--- config.mk ---
export PLATFORM = asap7
export DESIGN_NAME = mem_bus_arbiter
export DESIGN_NICKNAME = d
export VERILOG_FILES = /design/src/rtl/minisys_bus_pkg.sv /design/src/rtl/mem_bus_arbiter_arb_pick.sv /design/src/rtl/mem_bus_arbiter.sv
export SDC_FILE = /design/constraint.sdc
export NUM_CORES = 1
export LEC_CHECK = 0
export ABC_AREA = 0
export BUFFER_PORTS_ARGS = -buffer_cell BUFx2_ASAP7_75t_R
export CORE_ASPECT_RATIO = 0.7
export CORE_MARGIN = 1
export CORE_UTILIZATION = 45
export CORNER = BC
export CTS_CLUSTER_DIAMETER = 15
export DETAILED_ROUTE_END_ITERATION = 7
export PLACE_DENSITY = 0.79
export SYNTH_ARGS = -nofsm -noshare
export SYNTH_HDL_FRONTEND = slang
export SYNTH_SLANG_ARGS = --single-unit
--- constraint.sdc ---
# times in ps, capacitances in fF
create_clock -name clock -period 171 [get_ports clock]
set_input_delay 0 -clock clock [delete_from_list [all_inputs] [get_ports clock]]
set_output_delay 0 -clock clock [all_outputs]
set_load 2 [all_outputs]
--- src/rtl/minisys_bus_pkg.sv ---
// Shared types for the memory/IO bus arbiter: FSM state encoding, default
// widths and the owner encoding used to steer acks and read data.
package minisys_bus_pkg;

    localparam int DEF_ADDR_W = 32;
    localparam int DEF_DATA_W = 32;

    localparam logic OWN_CPU = 1'b0;
    localparam logic OWN_LDR = 1'b1;

    typedef enum logic [1:0] {
        IDLE  = 2'd0,
        ISSUE = 2'd1,
        WAIT  = 2'd2,
        DONE  = 2'd3
    } bus_state_t;

    // Bit 0 is the CPU ack, bit 1 the loader ack.
    function automatic logic [1:0] owner_onehot(input logic own);
        logic [1:0] oh;
        oh = 2'b00;
        if (own == OWN_LDR) begin
            oh[1] = 1'b1;
        end else begin
            oh[0] = 1'b1;
        end
        return oh;
    endfunction

endpackage

--- src/rtl/mem_bus_arbiter_arb_pick.sv ---
// Winner select for the two bus requesters. Define ARB_ROUND_ROBIN_EN to
// alternate on contention; otherwise the CPU has fixed priority.
module arb_pick
    import minisys_bus_pkg::*;
(
    input  logic req0,
    input  logic req1,
    input  logic last_grant,
    output logic grant_vld,
    output logic grant_own
);

`ifdef ARB_ROUND_ROBIN_EN
    always_comb begin
        grant_vld = req0 | req1;
        grant_own = OWN_CPU;
        if (req0 && req1) begin
            // On contention hand the bus to whoever was not served last.
            grant_own = (last_grant == OWN_CPU) ? OWN_LDR : OWN_CPU;
        end else if (req1) begin
            grant_own = OWN_LDR;
        end
    end
`else
    logic unused_last_grant;
    assign unused_last_grant = last_grant;

    always_comb begin
        grant_vld = req0 | req1;
        grant_own = OWN_CPU;
        if (!req0 && req1) begin
            grant_own = OWN_LDR;
        end
    end
`endif

endmodule

--- src/rtl/mem_bus_arbiter.sv ---
// Serialises CPU and loader accesses onto the single memory/IO port.
// Arbitration policy selected by ARB_ROUND_ROBIN_EN (see arb_pick).
module mem_bus_arbiter
    import minisys_bus_pkg::*;
#(
    parameter int ADDR_W  = DEF_ADDR_W,
    parameter int DATA_W  = DEF_DATA_W,
    parameter int MEM_LAT = 1
) (
    input  logic              clock,
    input  logic              reset,
    input  logic              req0,
    input  logic              we0,
    input  logic [ADDR_W-1:0] addr0,
    input  logic [DATA_W-1:0] wdata0,
    output logic [DATA_W-1:0] rdata0,
    output logic              ack0,
    output logic              cpu_stall,
    input  logic              req1,
    input  logic              we1,
    input  logic [ADDR_W-1:0] addr1,
    input  logic [DATA_W-1:0] wdata1,
    output logic [DATA_W-1:0] rdata1,
    output logic              ack1,
    output logic              mem_en,
    output logic              mem_we,
    output logic [ADDR_W-1:0] mem_addr,
    output logic [DATA_W-1:0] mem_wdata,
    input  logic [DATA_W-1:0] mem_rdata,
    output logic              busy
);

    // Counter only has to hold MEM_LAT-1.
    localparam int CNT_W = (MEM_LAT > 1) ? $clog2(MEM_LAT) : 1;

    bus_state_t       state;
    bus_state_t       state_nxt;
    logic             owner;
    logic             last_grant;
    logic             lat_we;
    logic [CNT_W-1:0] cnt;
    logic             rd_sample;
    logic             grant_vld;
    logic             grant_own;

    arb_pick u_arb_pick (
        .req0       (req0),
        .req1       (req1),
        .last_grant (last_grant),
        .grant_vld  (grant_vld),
        .grant_own  (grant_own)
    );

    always_comb begin
        state_nxt  = state;
        rd_sample  = 1'b0;
        mem_en     = 1'b0;
        mem_we     = 1'b0;
        {ack1, ack0} = 2'b00;
        case (state)
            IDLE: begin
                if (grant_vld) begin
                    state_nxt = ISSUE;
                end
            end
            ISSUE: begin
                mem_en = 1'b1;
                mem_we = lat_we;
                if (lat_we) begin
                    state_nxt = DONE;
                end else if (MEM_LAT == 1) begin
                    rd_sample = 1'b1;
                    state_nxt = DONE;
                end else begin
                    state_nxt = WAIT;
                end
            end
            WAIT: begin
                // Data is captured on the edge that takes the count to zero.
                if (cnt <= CNT_W'(1)) begin
                    rd_sample = 1'b1;
                    state_nxt = DONE;
                end
            end
            DONE: begin
                {ack1, ack0} = owner_onehot(owner);
                state_nxt    = IDLE;
            end
            default: begin
                state_nxt = IDLE;
            end
        endcase
    end

    always_ff @(posedge clock) begin
        if (!reset) begin
            state      <= IDLE;
            owner      <= OWN_CPU;
            last_grant <= OWN_LDR;
            lat_we     <= 1'b0;
            cnt        <= '0;
            mem_addr   <= '0;
            mem_wdata  <= '0;
            rdata0     <= '0;
            rdata1     <= '0;
        end else begin
            state <= state_nxt;

            // Request is frozen at grant; later input changes are ignored.
            if (state == IDLE && grant_vld) begin
                owner     <= grant_own;
                lat_we    <= (grant_own == OWN_LDR) ? we1    : we0;
                mem_addr  <= (grant_own == OWN_LDR) ? addr1  : addr0;
                mem_wdata <= (grant_own == OWN_LDR) ? wdata1 : wdata0;
            end

            if (state == ISSUE) begin
                cnt <= CNT_W'(MEM_LAT - 1);
            end else if (state == WAIT) begin
                cnt <= cnt - CNT_W'(1);
            end

            if (rd_sample) begin
                if (owner == OWN_LDR) begin
                    rdata1 <= mem_rdata;
                end else begin
                    rdata0 <= mem_rdata;
                end
            end

            if (state == DONE) begin
                last_grant <= owner;
            end
        end
    end

    assign cpu_stall = req0 & ~ack0;
    assign busy      = (state != IDLE);

endmodule

==> results of run 1 <==
-- power groups by stage --
stage                     Clock [mW]  Sequential (mW)  Combinational (mW)
after floorplan                    0             1.45               0.611
after global placement             0             1.45               0.870
after detailed placement           0             1.45               0.875
after CTS                       1.36             1.42                1.01
after global routing            1.39             1.42                1.19
final                           1.35             1.42                1.15
-- per-layer routing --
metal	share of wire [%]	routed length, um	global-route usage (%)
M3	49	1510	23.8
M7	0	0	0
M2	31	964	24.6
M5	7.0	219	5.47
M4	13	412	5.48
M6	0	0	0
-- how the worst max path moves through the flow --
stage | slack (ps) | to
final | -11 | rdata0[7]
after global routing | -12 | cpu_stall
after CTS | -5 | cpu_stall
after detailed placement | -7 | rdata0[7]
after global placement | -6 | rdata0[8]
after floorplan | -0.9 | mem_addr[0]
-- metrics by stage --
step	hold slack (ps)	instances	utilization (%)	TNS (ps)	instance area, um2
after CTS	-27.8	1354	69.0	-57.5	135
after floorplan	11.1	745	-	-58.1	90.1
final	5.32	1526	75.8	-273	148
after global placement	23.7	1093	57.4	-166	112
after global routing	3.14	1526	75.8	-491	148
after detailed placement	23.7	1093	57.4	-263	112
-- sequential cells by signal (all words and copies together), names as in the netlist --
| name | flops |
|---|---|
| rdata0 | 32 |
| mem_wdata | 32 |
| mem_addr | 32 |
| rdata1 | 32 |
| state | 2 |
| owner | 1 |
| lat_we | 1 |
-- final cells by class --
type                    count  area, um2  share of cell area [%]
clock buffers              24       4.93                    3.32
clock inverters             7      0.685                   0.462
inverters                 134       5.89                    3.97
multi-input cells         412       40.2                    27.1
flip-flops and latches    132       38.5                    26.0
well taps                  86       2.51                    1.69
repair buffers            731       55.5                    37.5
-- cells in the final DEF (no fill, tap or decap) --
master	synthesis	final
BUFx3	11	21
AND4x2	1	1
INVx1	134	132
NAND2x1	67	66
OA21x2	2	2
AND3x2	0	1
BUFx12f	3	3
AO21x2	0	1
INVx2	0	2
INVx3	0	2
NOR2x1	5	4
BUFx12	0	4
OA211x2	129	129
OR3x1	33	32
BUFx24	0	1
OR2x6	0	1
OR4x2	1	1
AND3x1	68	67
DFFHQNx2	0	2
DFFHQNx1	132	130
NAND2x2	1	2
BUFx2	53	689
AO21x1	99	99
INVx6	0	2
OR3x2	0	1
BUFx4	0	3
BUFx10	0	17
INVx5	0	3
AND2x2	4	4
NOR2x2	0	1
BUFx6f	1	16
BUFx4f	0	1
-- logic make-up (layout without fill, tap and decap cells) --
family	Yosys count	in the layout	share of synthesized area, %
AND/OR/NAND/NOR	181	181	17.7
AO/OA/AOI/OAI	230	231	26.6
buffers and inverters	202	896	12.9
flip-flops	132	132	42.8
-- timing repair --
action                                  in CTS  in global routing
setup buffers                                3                  1
resized for setup                            4                 21
hold buffers                               227                166
endpoints found under the setup margin      30                 87
gates cloned                                 0                  5
endpoints found under the hold margin      132                110
pin swaps                                    3                  2
-- worst max-delay path, cell delays in order (launching register included) --
cell	delay, ps
DFFHQNx2	43
BUFx3	17
BUFx6f	13
AND4x2	28
NOR2x1	12
BUFx10	21
OA211x2	31
==> out/qor.yml, run 1 <==
sta:
  rsz0062_at_grt: "yes"
  period_share_pct: 106
  fin_crit_ps: 182
  relSlewSlack_pct: 70.0
  hold_viol: 0
  layout_setup_ws_ps: -10.9
  fmax_mhz: 5500
  maxSlewViolCount: 0
  worst_pin_slew_ps: 95.9
  finalSetupViolations: 54
  skew_ps: 2.95
synth:
  yosysTopAreaCell: "DFFHQNx1"
  synth.net_count: 911
  synth-main-ff-cell: "DFFHQNx1"
  synthArstFlopShare_pct: 0
  yosys_warnings: 1
  synth-seq-area-share_pct: 42.8
  synth.area.top_cells: "DFFHQNx1 (43%), OA211x2 (17%), AO21x1 (9.6%)"
  yosys_register_bits: 132
  ys_types: 18
  synthTopCellsByCount: "INVx1 (134), DFFHQNx1 (132), OA211x2 (129)"
  synth_top_area_share_pct: 42.8
  synth.most_common_cell: "INVx1"
  synth_area_per_cell_um2: 0.121
  synth_area_um2: 90.0
  synthCells: 745
clock_network:
  numCtsBuffers: 17
  numClockSinks: 132
  cts_buffer_depth: 2
  cts_tree: "built"
  path_clk_slew_ps: 13
  ctsHtreeMaxLevel: 4
  clk_latency_ps: 60
  cts-root-buf: "BUFx4"
global_routing:
  grt_max_degree: 84
  gr-total-overflow: 0
  grt_pass1_vias: 8682
  grt_first_pass_wirelength_um: 4120
  globalRouteTotalUtil_pct: 12.1
routing:
  via_per_inst: 6.66
  route.detailed.drc: 0
  wirelength_um: 3110
  drtAntennaViolNets: 0
  first_iter_violations: 270
  wl_per_cell_um: 2.04
  vias: 10200
  drtPass1Iterations: 4
flow_run:
  cap_viol_max_count: 0
critical_path:
  timing.critical_path.from: "state[1]"
  cp-end-kind: "register"
  start_kind: "register"
  critPathArrivalTime_ps: 239
  r2r_slack_ps: -11
  r2r-start: "state[1]"
  reg2regPathDepth: 6
  critPathKind: "reg2reg"
  crit_required_ps: 229
  r2r-end: "rdata0[7]"
  crit_fanout: 32
layout:
  area_delta_synth_final_pct: 64.8
  final_nets: 1594
  antennaDiodeCount: 0
  layout-drive-gt1-share_pct: 63.2
  fillers: 780
place:
  hpwl_um: 1680
  dp_slack_ps: -7.18
  io_buffers: 299
  place.gp.congestion: 0.559
floorplan:
  die_x_um: 18.9
  core_um2: 196
  initial_core_util_pct: 46.0
  die_h_um: 13.8
  die_area_um2: 261
  ios: 300
  std_cell_rows: 43
run_status:
  violations: "negative setup slack"
  status: "finished with violations"
power_and_ir_drop:
  switching_share_pct: 27.6
  leakage_nw: 96.9
  p_per_area_nw_per_um2: 26400
  report.power.total_mw: 3.92
  clkPwrFrac_pct: 34.4
  p_seq_share_pct: 36.2
  vdd_ir_drop_max_v: 0.0118
  intPower_mw: 2.84
  power_frac_comb_pct: 29.3
  power.switching_mw: 1.08
hold_path:
  hold_path.startpoint: "addr1[9]"
  whs_endpoint: "mem_addr[9]"
  worstHoldPathCells: 6
  hold_path.class: "in2reg"
No activity file was read; power rests on OpenSTA's default activity.
==> run 2: changes to the inputs <==
--- a/config.mk
+++ b/config.mk
@@ -8,12 +8,13 @@
 export ABC_AREA = 0
 export BUFFER_PORTS_ARGS = -buffer_cell BUFx2_ASAP7_75t_R
 export CORE_ASPECT_RATIO = 0.7
-export CORE_MARGIN = 1
+export CORE_MARGIN = 1.2
 export CORE_UTILIZATION = 45
 export CORNER = BC
 export CTS_CLUSTER_DIAMETER = 15
 export DETAILED_ROUTE_END_ITERATION = 7
 export PLACE_DENSITY = 0.79
+export SETUP_SLACK_MARGIN = 50.0
 export SYNTH_ARGS = -nofsm -noshare
 export SYNTH_HDL_FRONTEND = slang
 export SYNTH_SLANG_ARGS = --single-unit
==> out/qor.yml, run 2 (synthesized netlist as in run 1, its figures left out) <==
global_routing:
  gr-total-overflow: 0
  grt_pass1_vias: 9042
  globalRouteTotalUtil_pct: 12.9
  grt_first_pass_wirelength_um: 4500
  grt_max_degree: 65
floorplan:
  die_area_um2: 275
  die_h_um: 14.2
  ios: 300
  std_cell_rows: 43
  initial_core_util_pct: 46.0
  core_um2: 196
  die_x_um: 19.3
critical_path:
  slowest_delay_ps: 51
  crit_fanout: 24
  crit_chain: "INVx1 -> AND4x2 -> NOR2x1 -> BUFx6f -> OA211x2"
  cpLargestDelayFamily: "simple AND/OR/NAND/NOR gates"
  critPathArrivalTime_ps: 242
  cp-end-kind: "register"
  crit_required_ps: 230
  path_buf_inv: 2
  start_kind: "register"
  cp_slowest_cell: "DFFHQNx2"
  critPathKind: "reg2reg"
clock_network:
  cts_tree: "built"
  path_clk_slew_ps: 14
  numCtsBuffers: 17
  cts_buffer_depth: 2
  numClockSinks: 132
  cts-root-buf: "BUFx4"
  clk_latency_ps: 62
  ctsHtreeMaxLevel: 4
routing:
  via_per_inst: 6.77
  wl_per_cell_um: 2.32
  drtAntennaViolNets: 0
  first_iter_violations: 352
  vias: 11100
  route.detailed.drc: 0
  drtPass1Iterations: 4
  wirelength_um: 3810
power_and_ir_drop:
  power_frac_comb_pct: 35.7
  power.switching_mw: 1.28
  report.power.total_mw: 4.27
  intPower_mw: 2.99
  clkPwrFrac_pct: 31.2
  leakage_nw: 117
  vdd_ir_drop_max_v: 0.0120
  switching_share_pct: 29.9
  p_per_area_nw_per_um2: 25700
  p_seq_share_pct: 33.1
layout:
  final_cells: 1644
  antennaDiodeCount: 0
  mostFrequentLayoutCell: "BUFx2"
  final_nets: 1711
  final_core_util_pct: 84.8
  layout-drive-gt1-share_pct: 68.7
  mostFrequentLayoutCells: "BUFx2 (565), BUFx3 (242), INVx1 (134)"
  area_delta_synth_final_pct: 84.4
flow_run:
  cap_viol_max_count: 0
sta:
  fmax_mhz: 5480
  layout_setup_ws_ps: -11.4
  relSlewSlack_pct: 72.4
  maxSlewViolCount: 0
  hold_viol: 0
  rsz0062_at_grt: "yes"
  worst_pin_slew_ps: 88.2
  fin_crit_ps: 182
  finalSetupViolations: 109
  period_share_pct: 107
  skew_ps: 4.25
  tns_ps: -539
place:
  hpwl_um: 1810
  dp.cells: 1093
  place.gp.congestion: 0.558
  dp_slack_ps: -7.12
  io_buffers: 299
run_status:
  violations: "negative setup slack"
  status: "finished with violations"
hold_path:
  hold_path.class: "in2reg"
==> run 2: stage by stage <==
stage / cell area (um2) / hold slack (ps)
finish: 166 / 1.69
global placement: 113 / 23.7
CTS: 146 / -28.4
detailed placement: 113 / 23.9
global route: 166 / 1.31
floorplan: 90.4 / 11.1
==> run 2: area by class of cell <==
cell class              count  area, um2
repair buffers            849       70.2
multi-input cells         411       42.7
flip-flops and latches    132       38.5
fillers                   689       29.7
inverters                 134       5.86
clock buffers              20       4.16
well taps                  86       2.51
clock inverters            12       1.94
==> run 2: power by group through the flow <==
stage | Sequential, mW | Combinational, mW | Clock (mW)
after floorplan | 1.45 | 0.617 | 0
after global placement | 1.45 | 0.886 | 0
after detailed placement | 1.45 | 0.892 | 0
after CTS | 1.42 | 1.22 | 1.32
after global routing | 1.42 | 1.57 | 1.37
final | 1.42 | 1.52 | 1.33
==> run 2: metal layers <==
metal  share of wire [%]  routed length [um]  GRT usage [%]
M7                     0                   0              0
M6                     0                   0              0
M5                   6.9                 262           4.83
M4                    14                 521           6.08
M3                    51                1930           26.3
M2                    29                1090           26.0
==> run 2: final timing paths <==
| kind | from | endpoint | slack, ps | depth (start not counted) |
|---|---|---|---|---|
| worst min-delay path | req0 | owner | 2 | 6 |
| worst max-delay path | state[0] | rdata0[7] | -11 | 5 |
| worst min register to register | rdata1[5] | rdata1[5] | 52 | 2 |
| worst max register to register | state[0] | rdata0[7] | -11 | 5 |
==> run 2: what timing repair did <==
action                                 CTS  global route
resized for setup                      120            91
pin swaps                               25             5
setup endpoints to repair              264           264
endpoints found under the hold margin  132           110
setup buffers                           32            76
hold buffers                           234           163
cloned                                  11             3
==> run 2: worst register-to-register path: stages (launching register included) <==
cell      delay, ps
DFFHQNx2         51
INVx1            18
AND4x2           36
NOR2x1           16
BUFx6f           20
OA211x2          38
==> run 3: changes to the inputs <==
--- a/config.mk
+++ b/config.mk
@@ -8,7 +8,7 @@
 export ABC_AREA = 0
 export BUFFER_PORTS_ARGS = -buffer_cell BUFx2_ASAP7_75t_R
 export CORE_ASPECT_RATIO = 0.7
-export CORE_MARGIN = 1.2
+export CORE_MARGIN = 2
 export CORE_UTILIZATION = 45
 export CORNER = BC
 export CTS_CLUSTER_DIAMETER = 15
==> out/qor.yml, run 3 (synthesized netlist as in run 1, its figures left out) <==
run_status:
  status: "finished with violations"
  violations: "negative setup slack"
sta:
  worst_pin_slew_ps: 121
  rsz0062_at_grt: "yes"
  maxSlewViolCount: 0
  fmax_mhz: 5520
  layout_setup_ws_ps: -10.2
  fin_crit_ps: 181
  period_share_pct: 106
  relSlewSlack_pct: 62.2
  hold_viol: 0
  skew_ps: 2.93
  finalSetupViolations: 86
routing:
  route.detailed.drc: 0
  drtPass1Iterations: 4
  drtAntennaViolNets: 0
  via_per_inst: 6.81
  wl_per_cell_um: 2.48
  wirelength_um: 4120
  first_iter_violations: 312
  vias: 11300
clock_network:
  cts_buffer_depth: 2
  ctsHtreeMaxLevel: 4
  path_clk_slew_ps: 12
  numClockSinks: 132
  cts-root-buf: "BUFx4"
  clk_latency_ps: 61
  cts_tree: "built"
  numCtsBuffers: 17
layout:
  mostFrequentLayoutCell: "BUFx2"
  layout-drive-gt1-share_pct: 66.9
  antennaDiodeCount: 0
  final_nets: 1728
  finalInstanceArea_um2: 164
  mostFrequentLayoutCells: "BUFx2 (565), BUFx3 (260), INVx1 (132)"
  area_delta_synth_final_pct: 82.0
place:
  hpwl_um: 2060
  io_buffers: 299
  place.gp.congestion: 0.578
  place_area_um2: 113
critical_path:
  crit_required_ps: 225
  reg2regPathDepth: 6
  r2r-end: "mem_addr[12]"
  critPathArrivalTime_ps: 235
  critPathKind: "reg2reg"
  start_kind: "register"
  crit_fanout: 20
  r2r_slack_ps: -10
  r2r-start: "state[0]"
  cp-end-kind: "register"
hold_path:
  worstHoldPathCells: 5
  whs_endpoint: "state[0]"
  hold_path.class: "in2reg"
  hold_path.startpoint: "req1"
global_routing:
  grt_first_pass_wirelength_um: 4920
  globalRouteTotalUtil_pct: 11.7
  grt_pass1_vias: 9263
  gr-total-overflow: 0
  grt_max_degree: 65
floorplan:
  die_x_um: 20.9
  die_area_um2: 331
  die_h_um: 15.8
  ios: 300
  std_cell_rows: 43
  initial_core_util_pct: 46.0
  core_um2: 196
power_and_ir_drop:
  p_per_area_nw_per_um2: 25900
  report.power.total_mw: 4.25
  leakage_nw: 115
  vdd_ir_drop_max_v: 0.0125
flow_run:
  cap_viol_max_count: 0
==> run 3: metal layers <==
| metal | up-vias | GRT usage (%) | wire, um |
|---|---|---|---|
| M6 | 0 | 0 | 5 |
| M5 | 4 | 5.39 | 289 |
| M4 | 257 | 5.59 | 576 |
| M3 | 1150 | 23.4 | 2070 |
| M1 | 4146 | - | - |
| M2 | 5750 | 23.1 | 1180 |
| M7 | - | 0 | 0 |
==> run 3: how the worst max path moves through the flow <==
stage | start | to | slack (ps) | depth (start not counted)
final | state[0] | mem_addr[12] | -10 | 6
after global routing | state[0] | mem_addr[24] | -14 | 6
after CTS | state[1] | cpu_stall | -1 | 4
after detailed placement | state[0] | rdata0[7] | -9 | 5
after global placement | state[0] | rdata0[12] | -4 | 5
after floorplan | state[1] | rdata1[10] | -0.2 | 5
==> run 3: power by group <==
part / internal [mW] / leakage (nW) / total (mW) / switching, mW
clock: 0.810 / 5.25 / 1.37 / 0.555
sequential: 1.35 / 21.4 / 1.41 / 0.0622
combinational: 0.863 / 88.1 / 1.47 / 0.604
==> run 3: layout make-up <==
class | count | area, um2
inverters | 134 | 5.89
repair buffers | 864 | 70.0
clock inverters | 10 | 1.40
well taps | 86 | 2.51
fillers | 684 | 31.8
multi-input cells | 413 | 40.9
clock buffers | 22 | 4.67
flip-flops and latches | 132 | 38.5
==> run 3: repair_timing <==
item	4_1_cts	5_1_grt
setup buffers	78	41
setup endpoints to repair	264	265
hold buffers	244	151
cloned	6	9
pin swaps	16	32
resized for setup	151	40
endpoints found under the hold margin	131	101
==> run 3: stage by stage <==
step	TNS [ps]	utilization, %	hold slack, ps	std cells	setup WS [ps]
after CTS	-7.55	75.2	-28.3	1460	-1.12
after global placement	-125	57.9	23.7	1100	-4.39
after global routing	-742	83.7	1.91	1661	-13.8
after detailed placement	-328	57.9	23.9	1100	-8.88
final	-485	83.7	3.82	1661	-10.2
after floorplan	-7.38	-	11.1	745	-0.166
==> run 3: worst max-delay path, stage by stage (launching register included) <==
cell      delay [ps]
DFFHQNx2          51
BUFx6f            16
NAND2x2            8
AO21x2            33
BUFx12f           22
NAND2x1           13
OA211x2           21
